File: src/rtl/ramdp_pkg.sv
// rtl/ramdp_pkg.sv - shared state and requester encodings for the dual-port RAM arbiter
package ramdp_pkg;

   typedef enum logic {
      CLEAR = 1'b0,
      RUN   = 1'b1
   } state_t;

   typedef enum logic {
      REQ_A = 1'b0,
      REQ_B = 1'b1
   } req_id_t;

endpackage

File: src/rtl/ramdp.sv
// rtl/ramdp.sv - dual-port RAM: synchronous write on port 0, combinational reads on both ports
module ramdp #(
   parameter int AddrSize = 4,
   parameter int DataSize = 8
) (
   input  logic                clock,
   input  logic                we,
   input  logic [AddrSize-1:0] addr0,
   input  logic [AddrSize-1:0] addr1,
   input  logic [DataSize-1:0] data_i0,
   output logic [DataSize-1:0] data_o0,
   output logic [DataSize-1:0] data_o1
);

   logic [DataSize-1:0] mem [2**AddrSize];

   always_ff @(posedge clock) begin
      if (we) mem[addr0] <= data_i0;
   end

   assign data_o0 = mem[addr0];
   assign data_o1 = mem[addr1];

endmodule

File: src/rtl/ramdp_arbiter.sv
// rtl/ramdp_arbiter.sv - two-requester arbiter over one ramdp, with a clear-on-reset sweep
module ramdp_arbiter
   import ramdp_pkg::*;
#(
   parameter int AddrSize = 4,
   parameter int DataSize = 8
) (
   input  logic                clock,
   input  logic                reset,
   input  logic                a_req,
   input  logic                a_we,
   input  logic [AddrSize-1:0] a_addr,
   input  logic [DataSize-1:0] a_data_i,
   output logic                a_ack,
   output logic [DataSize-1:0] a_data_o,
   output logic                a_valid,
   input  logic                b_req,
   input  logic                b_we,
   input  logic [AddrSize-1:0] b_addr,
   input  logic [DataSize-1:0] b_data_i,
   output logic                b_ack,
   output logic [DataSize-1:0] b_data_o,
   output logic                b_valid,
   output logic                busy
);

   localparam logic [AddrSize-1:0] LastAddr = '1;

   state_t              state, state_nxt;
   req_id_t             last, last_nxt;
   logic [AddrSize-1:0] counter;
   logic                grant_a, grant_b, p0_is_a;
   logic                ram_we;
   logic [AddrSize-1:0] ram_addr0, ram_addr1;
   logic [DataSize-1:0] ram_wdata, ram_rdata0, ram_rdata1;
   logic [DataSize-1:0] a_rdata, b_rdata;
   logic                a_rd, b_rd;

   always_ff @(posedge clock) begin
      if (!reset) begin
         state <= CLEAR;
         last  <= REQ_B;
      end else begin
         state <= state_nxt;
         last  <= last_nxt;
      end
   end

   // Grants are gated by reset so nothing is acked while reset is held low.
   always_comb begin
      state_nxt = state;
      last_nxt  = last;
      grant_a   = 1'b0;
      grant_b   = 1'b0;
      p0_is_a   = 1'b1;
      busy      = 1'b1;
      case (state)
         CLEAR: begin
            if (counter == LastAddr) state_nxt = RUN;
         end
         RUN: begin
            busy = !reset;
            if (reset) begin
               if (a_req && b_req && (a_we || b_we)) begin
                  if (last == REQ_B) begin
                     grant_a  = 1'b1;
                     last_nxt = REQ_A;
                  end else begin
                     grant_b  = 1'b1;
                     p0_is_a  = 1'b0;
                     last_nxt = REQ_B;
                  end
               end else if (a_req && b_req) begin
                  grant_a = 1'b1;
                  grant_b = 1'b1;
                  p0_is_a = (last == REQ_B);
               end else if (a_req) begin
                  grant_a  = 1'b1;
                  last_nxt = REQ_A;
               end else if (b_req) begin
                  grant_b  = 1'b1;
                  p0_is_a  = 1'b0;
                  last_nxt = REQ_B;
               end
            end
         end
         default: state_nxt = CLEAR;
      endcase
   end

   assign a_ack = grant_a;
   assign b_ack = grant_b;

   always_ff @(posedge clock) begin
      if (!reset || state == RUN) counter <= '0;
      else                        counter <= counter + 1'b1;
   end

   // Port 0 carries the clear sweep, the sole writer, or the non-last reader.
   always_comb begin
      ram_addr0 = p0_is_a ? a_addr : b_addr;
      ram_addr1 = p0_is_a ? b_addr : a_addr;
      ram_wdata = p0_is_a ? a_data_i : b_data_i;
      ram_we    = p0_is_a ? (grant_a && a_we) : (grant_b && b_we);
      if (state == CLEAR) begin
         ram_addr0 = counter;
         ram_wdata = '0;
         ram_we    = reset;
      end
   end

   ramdp #(
      .AddrSize (AddrSize),
      .DataSize (DataSize)
   ) ramdp (
      .clock   (clock),
      .we      (ram_we),
      .addr0   (ram_addr0),
      .addr1   (ram_addr1),
      .data_i0 (ram_wdata),
      .data_o0 (ram_rdata0),
      .data_o1 (ram_rdata1)
   );

   assign a_rd    = grant_a && !a_we;
   assign b_rd    = grant_b && !b_we;
   assign a_rdata = p0_is_a ? ram_rdata0 : ram_rdata1;
   assign b_rdata = p0_is_a ? ram_rdata1 : ram_rdata0;

   always_ff @(posedge clock) begin
      if (!reset) begin
         a_valid  <= 1'b0;
         b_valid  <= 1'b0;
         a_data_o <= '0;
         b_data_o <= '0;
      end else begin
         a_valid <= a_rd;
         b_valid <= b_rd;
         if (a_rd) a_data_o <= a_rdata;
         if (b_rd) b_data_o <= b_rdata;
      end
   end

endmodule

File: config.mk
export PLATFORM = asap7
export DESIGN_NAME = ramdp_arbiter
export DESIGN_NICKNAME = d
export VERILOG_FILES = /design/src/rtl/ramdp_pkg.sv /design/src/rtl/ramdp.sv /design/src/rtl/ramdp_arbiter.sv
export SDC_FILE = /design/constraint.sdc
export NUM_CORES = 1
export LEC_CHECK = 0
export BUFFER_PORTS_ARGS = -buffer_cell BUFx2_ASAP7_75t_R
export CORE_ASPECT_RATIO = 1.25
export CORE_UTILIZATION = 26
export CORNER = TC
export DETAILED_ROUTE_END_ITERATION = 6
export GPL_TIMING_DRIVEN = 1
export SYNTH_ARGS = -nofsm -noshare
export SYNTH_HDL_FRONTEND = slang
export SYNTH_HIERARCHICAL = 1
export SYNTH_MINIMUM_KEEP_SIZE = 0
export SYNTH_SLANG_ARGS = --single-unit
File: constraint.sdc
# times in ps, capacitances in fF
create_clock -name clock -period 630 [get_ports clock]
set_clock_uncertainty 5 [all_clocks]
set_input_delay 31.5 -clock clock [delete_from_list [all_inputs] [get_ports clock]]
set_output_delay 31.5 -clock clock [all_outputs]
set_load 0.5 [all_outputs]
## Word level (Yosys, flattened, before mapping)

Memories as Yosys holds them, arrays and structs flattened.
Cells that the tools add are included.

- Add/subtract/negate cells: 1
- Equality and inequality tests: 2
- Mux-type cells: 37
- Reduce and logical (&&, ||, !) cells: 13

Operators with widths:

| cell | count |
|---|---|
| $mux 8 | 4 |
| $mux 1 | 30 |
| $mux 4 | 3 |
| $logic_and 1x1->1 | 6 |
| $add 4x1->4 const B | 1 |
| $eq 4x4->1 const B | 1 |
| $logic_not 1->1 | 3 |
| $reduce_and 3->1 | 1 |
| $reduce_bool 3->1 | 1 |
| $logic_or 1x1->1 | 2 |
| $ne 2x2->1 const B | 1 |

- Register bits: 24
- Bits in writable memories: 128
- Bits of input ports: 30
- Output and inout port bits: 21
- Word-level logic and storage cells: 61
- Memories: 1

Memories:

| memory | words | width | rd ports | clocked after memory_dff | wr ports | RTL line | source |
|---|---|---|---|---|---|---|---|
| ramdp.mem | 16 | 8 | 2 | 0 | 1 | ramdp.sv:15 | `logic [DataSize-1:0] mem [2**AddrSize];` |

## Depth between registers and ports, before layout

Gate-level depths: netlist of the first run.

- Word-level depth: 11
- Depth in mapped cells: 15
- Mapped depth without buffers: 11

## By module

Netlist of the first run, hierarchy kept.

By module, submodules not included:

| module | times used | cells each | area an instance (sq um) | seq. area each (sq um) |
|---|---|---|---|---|
| ramdp | 1 | 870 | 107.119 | 37.325 |
| ramdp_arbiter | 1 | 222 | 24.669 | 6.998 |

## Worst setup path before layout of the first run

Ideal clock, no wire load.

- Path type: reg-to-reg
- Start: register state
- End: register a_data_o[1]
- Setup time: 6.8 ps
- Arrival: 453.1 ps
- Required time: 618.2 ps
- Setup slack: 165.1 ps
- Stages on the path, launching flop included: 16
- Buffers on the path: 4
- Cells stage by stage: DFFHQNx1 INVx1 AND3x1 BUFx2 BUFx2 AND3x1 AO21x1 BUFx3 BUFx2 NAND2x1 OA211x2 OA33x2 AND2x2 OA21x2 AO21x1 OA211x2

- Elaborated cells on any way between the ends: 8

RTL lines:

| item | RTL line | source |
|---|---|---|
| start: declaration | ramdp_arbiter.sv:29 | `state_t state, state_nxt;` |
| start signal: assignment | ramdp_arbiter.sv:44 | `state <= state_nxt;` |
| $mux 1 | ramdp_arbiter.sv:57 | `case (state)` |
| $mux 4 | ramdp_arbiter.sv:102 | `ram_addr1 = p0_is_a ? b_addr : a_addr;` |
| named net ram_addr1[1] | ramdp_arbiter.sv:34 | `logic [AddrSize-1:0] ram_addr0, ram_addr1;` |
| $mem_v2 16x8 | - |  |
| named net ram_rdata1[1] | ramdp_arbiter.sv:35 | `logic [DataSize-1:0] ram_wdata, ram_rdata0, ram_rdata1;` |
| $mux 8 | ramdp_arbiter.sv:127 | `assign a_rdata = p0_is_a ? ram_rdata0 : ram_rdata1;` |
| end signal: assignment | ramdp_arbiter.sv:139 | `if (a_rd) a_data_o <= a_rdata;` |
| end: declaration | ramdp_arbiter.sv:15 | `output logic [DataSize-1:0] a_data_o,` |

The timed path passes the listed nets, and every way through them passes these cells.
A chain may end at the register's enable or synchronous reset.

## Worst setup path after layout of the first run

- Start: register state
- End: register a_data_o[7]

The elaborated chain is that of the path after synthesis.

==> results of run 1 <==
[cells by family (layout without fill, tap and decap cells)]
family                    after synthesis  in the layout  synth area share [%]
buffers and inverters                 204            198                  10.4
xor gates and xnor gates                1              1                 0.122
and+or+nand+nor                       372            372                  25.3
AOI/OAI and AO/OA                     363            363                  30.5
DFF                                   152            152                  33.6
[layout by cell type, fill, tap and decap left out, types with 23 or more instances in the layout]
master    netlist  routed
NAND2x1       260     260
INVx1          98      98
OA33x2         32      32
AND2x2         23      23
DFFHQNx1      152     152
OR4x1          24      24
OA21x2        139     139
OA211x2       137     137
BUFx2          60      57
AO21x1         39      38
[critical path, cell delays in order (launching register included)]
cell	delay, ps
DFFHQNx1	87
INVx1	27
AND3x1	44
NAND2x1	31
AO21x2	35
BUFx10	31
OA211x2	87
OA33x2	44
AND2x2	24
OA21x2	17
AO21x1	20
OA211x2	31
[registers in the layout, indices dropped and copies added, names as in the netlist]
name       count
ramdp/mem    128
a_data_o       8
b_data_o       8
counter        4
a_valid        1
b_valid        1
last           1
state          1
[stage by stage]
step	hold WS, ps	util (%)	cell area (um2)
floorplan	33.8	-	132
global placement	53.7	26.6	133
detailed placement	55.0	26.6	133
CTS	11.7	28.4	142
global route	15.3	28.4	142
finish	18.3	28.4	142
[worst max-delay path by stage]
stage,endpoint,slack (ps),cells past startpoint
2_1_floorplan,a_data_o[1],165,15
3_3_place_gp,a_data_o[1],105,11
3_5_place_dp,ramdp/mem[12][4],101,9
4_1_cts,a_data_o[1],96,11
5_1_grt,a_data_o[7],54,11
6_report,a_data_o[7],37,11
[per-layer routing]
metal,routed length [um],global-route usage (%),part of all wire [%],vias to the layer above
M1,-,-,-,3762
M2,1230,13.8,39,5451
M3,1600,13.3,51,523
M4,234,1.44,7.5,40
M5,59,1.73,1.9,0
M6,0,0,0,0
M7,0,0,0,-
[cell type report]
| cell class | count | share of cell area, % |
|---|---|---|
| Multi-Input combinational cell | 736 | 52.0 |
| Sequential cell | 152 | 31.3 |
| Clock buffer | 29 | 5.79 |
| Timing Repair Buffer | 67 | 3.83 |
| Tap cell | 184 | 3.78 |
| Inverter | 99 | 3.06 |
| Clock inverter | 3 | 0.226 |
[what timing repair did]
item,CTS,global route
endpoints found under the hold margin,13,0
setup buffers,0,0
hold buffers,4,0
[power by group]
part | total (mW) | switching (mW) | internal (mW)
combinational | 0.236 | 0.0989 | 0.137
sequential | 0.418 | 0.0451 | 0.373
clock | 0.410 | 0.131 | 0.279
==> summary.md, run 1 <==
| Metric | Value |
|---|---|
| Post-synthesis sequential area ratio | `33.6%` |
| Worst EP arrival | `659 ps` |
| Largest net degree at the start of global routing | `129` |
| R2r startpoint | `state` |
| Yosys top cell by area | `DFFHQNx1` |
| Hold Violations, Final | `0` |
| Average cell area after synthesis | `0.121 um2` |
| Placer congestion estimate | `0.553` |
| WHS Endpoint | `last` |
| Multi-input logic area | `73.8 um2` |
| Failing checks | `max-slew violations` |
| Filler cells | `2210` |
| CTS Buffer Depth | `2` |
| Post-place setup slack | `101 ps` |
| Max Clk Rate | `1690 MHz` |
| Critical path class | `reg2reg` |
| First-pass GRT wire length | `4670 um` |
| Drt drc | `0` |
| Net Count, Synth | `1122` |
| Max_cap viols | `0` |
| Grt total ovfl | `0` |
| Yosys warns | `33` |
| DR WL/cell | `2.46 um` |
| Hold wc startpoint | `a_we` |
| CTS resizes | `0` |
| Total vias in the final route | `9776` |
| Total wire length | `3120 um` |
| Final worst-path cycle share | `94.2%` |
| RSZ-0062 raised after global routing | `false` |
| Top_reg_cell synth | `DFFHQNx1` |
| Gr usage total | `6.25%` |
| Clock Latency Late Sink | `81 ps` |
| Async S/R FF share, synth | `0%` |
| DRT Pass-1 Iters | `4` |
| R2r setup slk | `37 ps` |
| Syn Inst Count | `1092` |
| Initial DRC count | `309` |
| FF+latch count, synth | `152` |
| Yosys cell types | `27` |
| Die width | `22.1 um` |
| Worst setup margin | `36.8 ps` |
| R2R depth | `11` |
| Initial cell density of the core | `26.4%` |
| Reg clk slew, reported paths | `13 ps` |
| Crit path from | `state` |
| Crit end category | `flip-flop` |
| Register area | `44.3 um2` |
| Total chip power | `1.06 mW` |
| Crit path max fanout | `128` |
| Antenna cells | `0` |
| Fin nets | `1103` |
| Share of layout cells above drive strength 1 | `40.6%` |
| CTS buffer count | `17` |
| Minimum clock period | `593 ps` |
| Area growth syn-to-layout | `7.58%` |
| Slew @ Worst Pin | `326 ps` |
| Die Footprint | `601 um2` |
| Antenna Violating Nets Remaining | `0` |
| Largest cells by area after synthesis | `DFFHQNx1 34%, NAND2x1 17%, OA211x2 12%` |
| Most frequent cells after synthesis | `260 x NAND2x1, 152 x DFFHQNx1, 139 x OA21x2` |
| Placed insts | `1234` |
| CORE AREA | `499 um2` |
| Vias in the first global route | `8499` |
| CTS sink count | `152` |
| Req. time, crit path | `696 ps` |
| Leak | `129 nW` |
| Drt via density | `7.70` |
| Die Ht | `27.2 um` |
| Final Max Tran Viols | `17` |
| Std-Cell Rows | `92` |
| CP startpoint kind | `flip-flop` |
| I/O pins | `51` |
| Setup TNS Final | `0 ps` |
| Dpl hpwl | `2130 um` |
| CTS tree | `done` |
| R2R Path End | `a_data_o[7]` |
| H-tree Lvls | `4` |
| Netlist Area Pre-Place | `132 um2` |
| Count leader, synth | `NAND2x1` |
| Slew headroom | `-1.87%` |
| Synth top area share | `33.6%` |
| Worst Hold Class | `in2reg` |
| Hold Crit Depth | `5` |
| VDD IR max | `0.00274 V` |
| Root buffer cell | `BUFx8` |
| Outcome | `finished, violations left` |
| Final setup vio count | `0` |
| Port-buffer cells | `50` |
| PD cells | `7510 nW/um2` |
| Non-Filler Instances | `1270` |
Power figures use the tool's default switching activity.
==> run 2: changes to the inputs <==
--- a/config.mk
+++ b/config.mk
@@ -6,11 +6,14 @@
 export NUM_CORES = 1
 export LEC_CHECK = 0
 export BUFFER_PORTS_ARGS = -buffer_cell BUFx2_ASAP7_75t_R
+export CELL_PAD_IN_SITES_DETAIL_PLACEMENT = 1
+export CELL_PAD_IN_SITES_GLOBAL_PLACEMENT = 2
 export CORE_ASPECT_RATIO = 1.25
 export CORE_UTILIZATION = 26
 export CORNER = TC
 export DETAILED_ROUTE_END_ITERATION = 6
 export GPL_TIMING_DRIVEN = 1
+export PLACE_DENSITY_LB_ADDON = 0.1
 export SYNTH_ARGS = -nofsm -noshare
 export SYNTH_HDL_FRONTEND = slang
 export SYNTH_HIERARCHICAL = 1
==> run 2 against run 1 <==
Compared with the run above: the flow now finishes without violations; utilization decreased by 0.15 points; critical path depth unchanged; total power is 2.2% lower; combinational power is essentially flat; critical endpoint is now ramdp/mem[10][2].
==> summary.md, run 2 (same netlist as run 1, synthesis figures left out) <==
| Metric | Value |
|---|---|
| Reg clk slew, reported paths | `14 ps (about the same)` |
| I/O pins | `51 (unchanged)` |
| Final worst-path cycle share | `91.7% (-2.5 points)` |
| Final setup vio count | `0 (unchanged)` |
| Minimum clock period | `578 ps (-15.6 ps)` |
| PD cells | `7380 nW/um2 (-1.7%)` |
| Leak | `128 nW (-1.0%)` |
| Area growth syn-to-layout | `7.02%` |
| Filler cells | `2658 (+20%)` |
| Most common cell after layout, fill and taps aside | `NAND2x1` |
| Vias in the first global route | `8650 (+1.8%)` |
| DRT Pass-1 Iters | `4 (unchanged)` |
| Gr usage total | `7.78% (+1.5 points)` |
| Hold Violations, Final | `0 (unchanged)` |
| VDD IR max | `0.00205 V (-25%)` |
| Worst setup margin | `52.4 ps (+15.6 ps)` |
| Drt via density | `7.67 (-0.30%)` |
| Total wire length | `3870 um (+24%)` |
| CTS tree | `done` |
| Clock Latency Late Sink | `85 ps (+5 ps)` |
| Port-buffer cells | `50 (unchanged)` |
| Crit path max fanout | `84 (-34%)` |
| Fin nets | `1104 (+0.091%)` |
| Max reg flops | `128 (unchanged)` |
| Drt drc | `0 (unchanged)` |
| Slew headroom | `30.8% (+33 points)` |
| Std-Cell Rows | `92 (unchanged)` |
| Crit-path max cell delay | `104 ps (+17 ps)` |
| Share of layout cells above drive strength 1 | `40.7% (+0.055 points)` |
| Worst EP arrival | `638 ps (-21 ps)` |
| Placed insts | `1236 (+0.16%)` |
| Initial cell density of the core | `26.4% (unchanged)` |
| RSZ-0062 raised after global routing | `false` |
| CTS buffer count | `17 (unchanged)` |
| Die Footprint | `601 um2 (unchanged)` |
| Max Clk Rate | `1730 MHz (+2.7%)` |
| Initial DRC count | `223 (-28%)` |
| Req. time, crit path | `691 ps (-6 ps)` |
| Root buffer cell | `BUFx8` |
| Outcome | `complete, no violations` |
| Largest net degree at the start of global routing | `85 (-34%)` |
| Dpl hpwl | `2740 um (+28%)` |
| H-tree Lvls | `4 (unchanged)` |
| CTS sink count | `152 (unchanged)` |
| Setup repair bufs after CTS | `0 (unchanged)` |
| Crit end category | `flip-flop` |
| CP cell instances | `BUFx3 > INVx1 > BUFx3 > AND3x1 > NAND2x1 > AO221x2 > BUFx6f > INVx1 > OR4x1 > NAND2x1 > OA21x2` |
| Regs by FF count | `ramdp/mem: 128 flops, a_data_o: 8 flops, b_data_o: 8 flops` |
| First-pass GRT wire length | `5560 um (+19%)` |
| Commonest cells after routing, fill and taps aside | `260 x NAND2x1, 152 x DFFHQNx1, 139 x OA21x2` |
| Total vias in the final route | `9754 (-0.23%)` |
| Critical path class | `reg2reg` |
| Placer congestion estimate | `0.557 (+0.67%)` |
| Slew @ Worst Pin | `222 ps (-104 ps)` |
| CORE AREA | `499 um2 (unchanged)` |
| Antenna Violating Nets Remaining | `0 (unchanged)` |
| Non-Filler Instances | `1271 (+0.079%)` |
| CTS Buffer Depth | `2 (unchanged)` |
| Antenna cells | `0 (unchanged)` |
| Largest Register | `ramdp/mem` |
| Final Max Tran Viols | `0 (-17)` |
| Worst Hold Class | `in2reg` |
| Slowest stage cell, crit path | `OR4x1` |
| Max_cap viols | `0 (unchanged)` |
| Grt total ovfl | `0 (unchanged)` |
| Die Ht | `27.2 um (unchanged)` |
| Die width | `22.1 um (unchanged)` |
| CP startpoint kind | `flip-flop` |
| Setup TNS Final | `0 ps (unchanged)` |
| DR WL/cell | `3.04 um (+24%)` |
| Post-place setup slack | `69.8 ps (-30.9 ps)` |
-- run 2: cell count changes in the layout (fill, tap and decap cells not counted) --
cell and delta:
INVx3 +4, BUFx2 -3, BUFx3 +3, BUFx24 -2, BUFx10 -1, BUFx4f +1, INVx5 -1
-- run 2: critical path, delay by kind of cell, from the launching register on --
kind                   cells  cell delay [ps]
AO/OA/AOI/OAI              2               75
buffers and inverters      5              162
flip-flops                 1               49
AND/OR/NAND/NOR            4              225
-- run 2: power by group --
group          leakage, nW  switching [mW]  total [mW]  internal, mW
Clock                 12.0           0.134       0.383         0.249
Sequential            33.4          0.0471       0.420         0.372
Combinational         82.4           0.102       0.238         0.136
Total                  128           0.283        1.04         0.757
-- run 2: final cells by class --
| type | instances | area [um2] | share of cell area (%) |
|---|---|---|---|
| sequential | 152 | 44.3 | 31.4 |
| timing repair buffer | 68 | 5.41 | 3.84 |
| inverter | 99 | 4.34 | 3.08 |
| multi-input combinational | 736 | 73.8 | 52.3 |
| tap | 184 | 5.37 | 3.80 |
| clock buffer | 26 | 7.30 | 5.18 |
| clock inverter | 6 | 0.510 | 0.362 |
-- run 2: stage by stage --
step	util (%)	hold slack, ps	power (mW)	instance area (um2)
detailed placement	26.7	54.4	0.665	133
finish	28.3	6.32	1.04	141
floorplan	-	33.8	0.636	132
CTS	28.3	1.26	1.05	141
global route	28.3	3.87	1.07	141
global placement	26.7	53.9	0.666	133
-- run 2: what timing repair did --
item,4_1_cts,5_1_grt
gates resized for setup,0,0
endpoints found under the hold margin,1,0
hold buffers,3,0
-- run 2: worst paths after layout --
kind,cells past startpoint,slack [ps],startpoint,to
worst max register to register,11,52,state,ramdp/mem[10][2]
worst min register to register,1,54,ramdp/mem[11][4],ramdp/mem[11][4]
worst min-delay path,3,6,reset,counter[1]
worst max-delay path,11,52,state,ramdp/mem[10][2]
-- run 2: per-layer routing --
metal	routed length [um]	up-vias	GRT usage, %
M2	1770	5673	18.6
M5	66	0	1.98
M1	-	3764	-
M6	0	0	0
M3	1890	282	15.8
M4	137	35	1.33
M7	0	-	0
==> run 3: changes to the inputs <==
==> constraint.sdc (replaced) <==
# times in ps, capacitances in fF
create_clock -name clock -period 525 [get_ports clock]
set_clock_uncertainty 5 [all_clocks]
set_input_delay 26.25 -clock clock [delete_from_list [all_inputs] [get_ports clock]]
set_output_delay 26.25 -clock clock [all_outputs]
set_load 0.5 [all_outputs]
==> run 3 against run 2 <==
Compared with the run above: sequential power rose by 20%; sequential cell count is the same; final area rose by 0.55%; worst hold slack worse by 2.1 ps; clock-buffer cell count up 1; die area unchanged; global-route usage about the same; clock power is 11% higher; fmax is 21% higher.
==> summary.md, run 3 (same netlist as run 1, synthesis figures left out) <==
| Metric | Value |
|---|---|
| Outcome | `complete, no violations` |
| H-tree Lvls | `4 (unchanged)` |
| Hold_ws | `4.17 ps (-2.15 ps)` |
| Hold Violations, Final | `0 (unchanged)` |
| Drt via density | `7.51 (-2.1%)` |
| Antenna cells | `0 (unchanged)` |
| Setup repair bufs after CTS | `0 (unchanged)` |
| Die width | `22.1 um (unchanged)` |
| Req. time, crit path | `599 ps (-92 ps)` |
| Post-place setup slack | `53.0 ps (-16.8 ps)` |
| Critical path class | `reg2reg` |
| Vias in the first global route | `8761 (+1.3%)` |
| Dpl hpwl | `2780 um (+1.7%)` |
| Initial cell density of the core | `26.4% (unchanged)` |
| Slowest stage cell, crit path | `OA211x2` |
| Final setup vio count | `0 (unchanged)` |
| Final worst-path cycle share | `91.0% (-0.70 points)` |
| Die Footprint | `601 um2 (unchanged)` |
| PD cells | `8580 nW/um2 (+16%)` |
| Std-Cell Rows | `92 (unchanged)` |
| VDD IR max | `0.00267 V (+30%)` |
| First-pass GRT wire length | `5590 um (+0.59%)` |
| Max Clk Rate | `2090 MHz (+21%)` |
| Filler cells | `2715 (+2.1%)` |
| CTS sink count | `152 (unchanged)` |
| DR WL/cell | `3.03 um (-0.45%)` |
| Crit end category | `flip-flop` |
| Slew @ Worst Pin | `168 ps (-53.6 ps)` |
| Crit-path max cell delay | `63 ps (-40 ps)` |
| Non-Filler Instances | `1285 (+1.1%)` |
| Commonest cells after routing, fill and taps aside | `260 x NAND2x1, 152 x DFFHQNx1, 139 x OA21x2` |
| Total wire length | `3890 um (+0.65%)` |
| Initial DRC count | `246 (+10%)` |
| Fin nets | `1119 (+1.4%)` |
| Final Max Tran Viols | `0 (unchanged)` |
| Area growth syn-to-layout | `7.61%` |
| Worst Hold Class | `in2reg` |
| Port-buffer cells | `50 (unchanged)` |
| CORE AREA | `499 um2 (unchanged)` |
| Minimum clock period | `478 ps (-100 ps)` |
| CP startpoint kind | `flip-flop` |
| Total chip power | `1.22 mW (+17%)` |
| CP cell instances | `INVx1 > NAND2x1 > NAND2x1 > AO221x2 > BUFx6f > OA211x2 > OA33x2 > AND2x2 > OR4x1 > AND4x1` |
| M4 usage | `1.43% (+0.098 points)` |
| Total vias in the final route | `9652 (-1.0%)` |
| Grt total ovfl | `0 (unchanged)` |
| M2 Usage GRT | `19.2% (+0.69 points)` |
| GR peak layer | `M2` |
| Multi-input logic area | `73.8 um2 (unchanged)` |
| Die Ht | `27.2 um (unchanged)` |
| Placer congestion estimate | `0.557 (about the same)` |
| Fin util | `28.4% (+0.15 points)` |
| Placed insts | `1250 (+1.1%)` |
| Most common cell after layout, fill and taps aside | `NAND2x1` |
| CTS Buffer Depth | `2 (unchanged)` |
| I/O pins | `51 (unchanged)` |
| Worst EP arrival | `551 ps (-87 ps)` |
| Share of layout cells above drive strength 1 | `41.4% (+0.75 points)` |
| Grt M3 use | `15.8% (-0.069 points)` |
| CP bufs+invs | `2 (-3)` |
| DRT Pass-1 Iters | `3 (-1)` |
| CTS buffer count | `17 (unchanged)` |
| Largest net degree at the start of global routing | `48 (-44%)` |
| Drt drc | `0 (unchanged)` |
| Clock Latency Late Sink | `82 ps (-4 ps)` |
| Max_cap viols | `0 (unchanged)` |
| Register area | `44.3 um2 (unchanged)` |
| CTS tree | `done` |
| Setup TNS Final | `0 ps (unchanged)` |
| Antenna Violating Nets Remaining | `0 (unchanged)` |
| Leak | `129 nW (+1.2%)` |
| Slew headroom | `47.5% (+17 points)` |
| Worst path top cell family by delay | `compound AO/OA/AOI/OAI gates` |
| Max reg flops | `128 (unchanged)` |
| Worst setup margin | `47.4 ps (-5.05 ps)` |
| Root buffer cell | `BUFx8` |
| Cell Area, Placed | `134 um2 (+1.1%)` |
| Most frequent CP cell | `NAND2x1` |
| Gr usage total | `7.82% (+0.044 points)` |
| Crit path max fanout | `47 (-44%)` |
| Largest Register | `ramdp/mem` |
| Reg clk slew, reported paths | `14 ps (about the same)` |
| Regs by FF count | `ramdp/mem: 128 flops, a_data_o: 8 flops, b_data_o: 8 flops` |
| Final Cell Area | `142 um2 (+0.55%)` |
| RSZ-0062 raised after global routing | `false` |
-- run 3: cell count changes in the layout (fill, tap and decap cells not counted), sizes merged --
cell	before	now
BUF	94	110
INV	105	103
-- run 3: final timing paths --
path / from / endpoint / slack [ps] / cells past startpoint
setup / recovery: last / b_data_o[6] / 47 / 10
hold / removal: b_we / b_data_o[5] / 4 / 3
setup reg to reg: last / b_data_o[6] / 47 / 10
hold reg to reg: ramdp/mem[11][4] / ramdp/mem[11][4] / 54 / 1
-- run 3: cell type report --
type / count / share of cell area [%]
flip-flops and latches: 152 / 31.3
multi-input cells: 736 / 52.0
well taps: 184 / 3.78
repair buffers: 83 / 4.85
inverters: 99 / 3.06
clock inverters: 4 / 0.226
clock buffers: 27 / 4.79
-- run 3: per-layer routing --
| layer | wire (um) | vias to the layer above |
|---|---|---|
| M7 | 0 | - |
| M6 | 0 | 0 |
| M5 | 44 | 0 |
| M4 | 123 | 27 |
| M3 | 1900 | 245 |
| M2 | 1820 | 5587 |
| M1 | - | 3793 |
-- run 3: report_power, final --
part	total, mW	internal [mW]	switching, mW	leakage, nW
logic	0.288	0.165	0.123	85.2
registers	0.504	0.447	0.0571	33.4
clock network	0.425	0.270	0.155	10.8
total	1.22	0.882	0.335	129
-- run 3: worst min-delay path: stages --
cell,delay (ps)
BUFx2,29
OR4x1,39
AND4x1,17
-- run 3: timing repair --
action / CTS / global route
resized for setup: 0 / 0
endpoints found under the hold margin: 5 / 0
hold buffers: 4 / 0
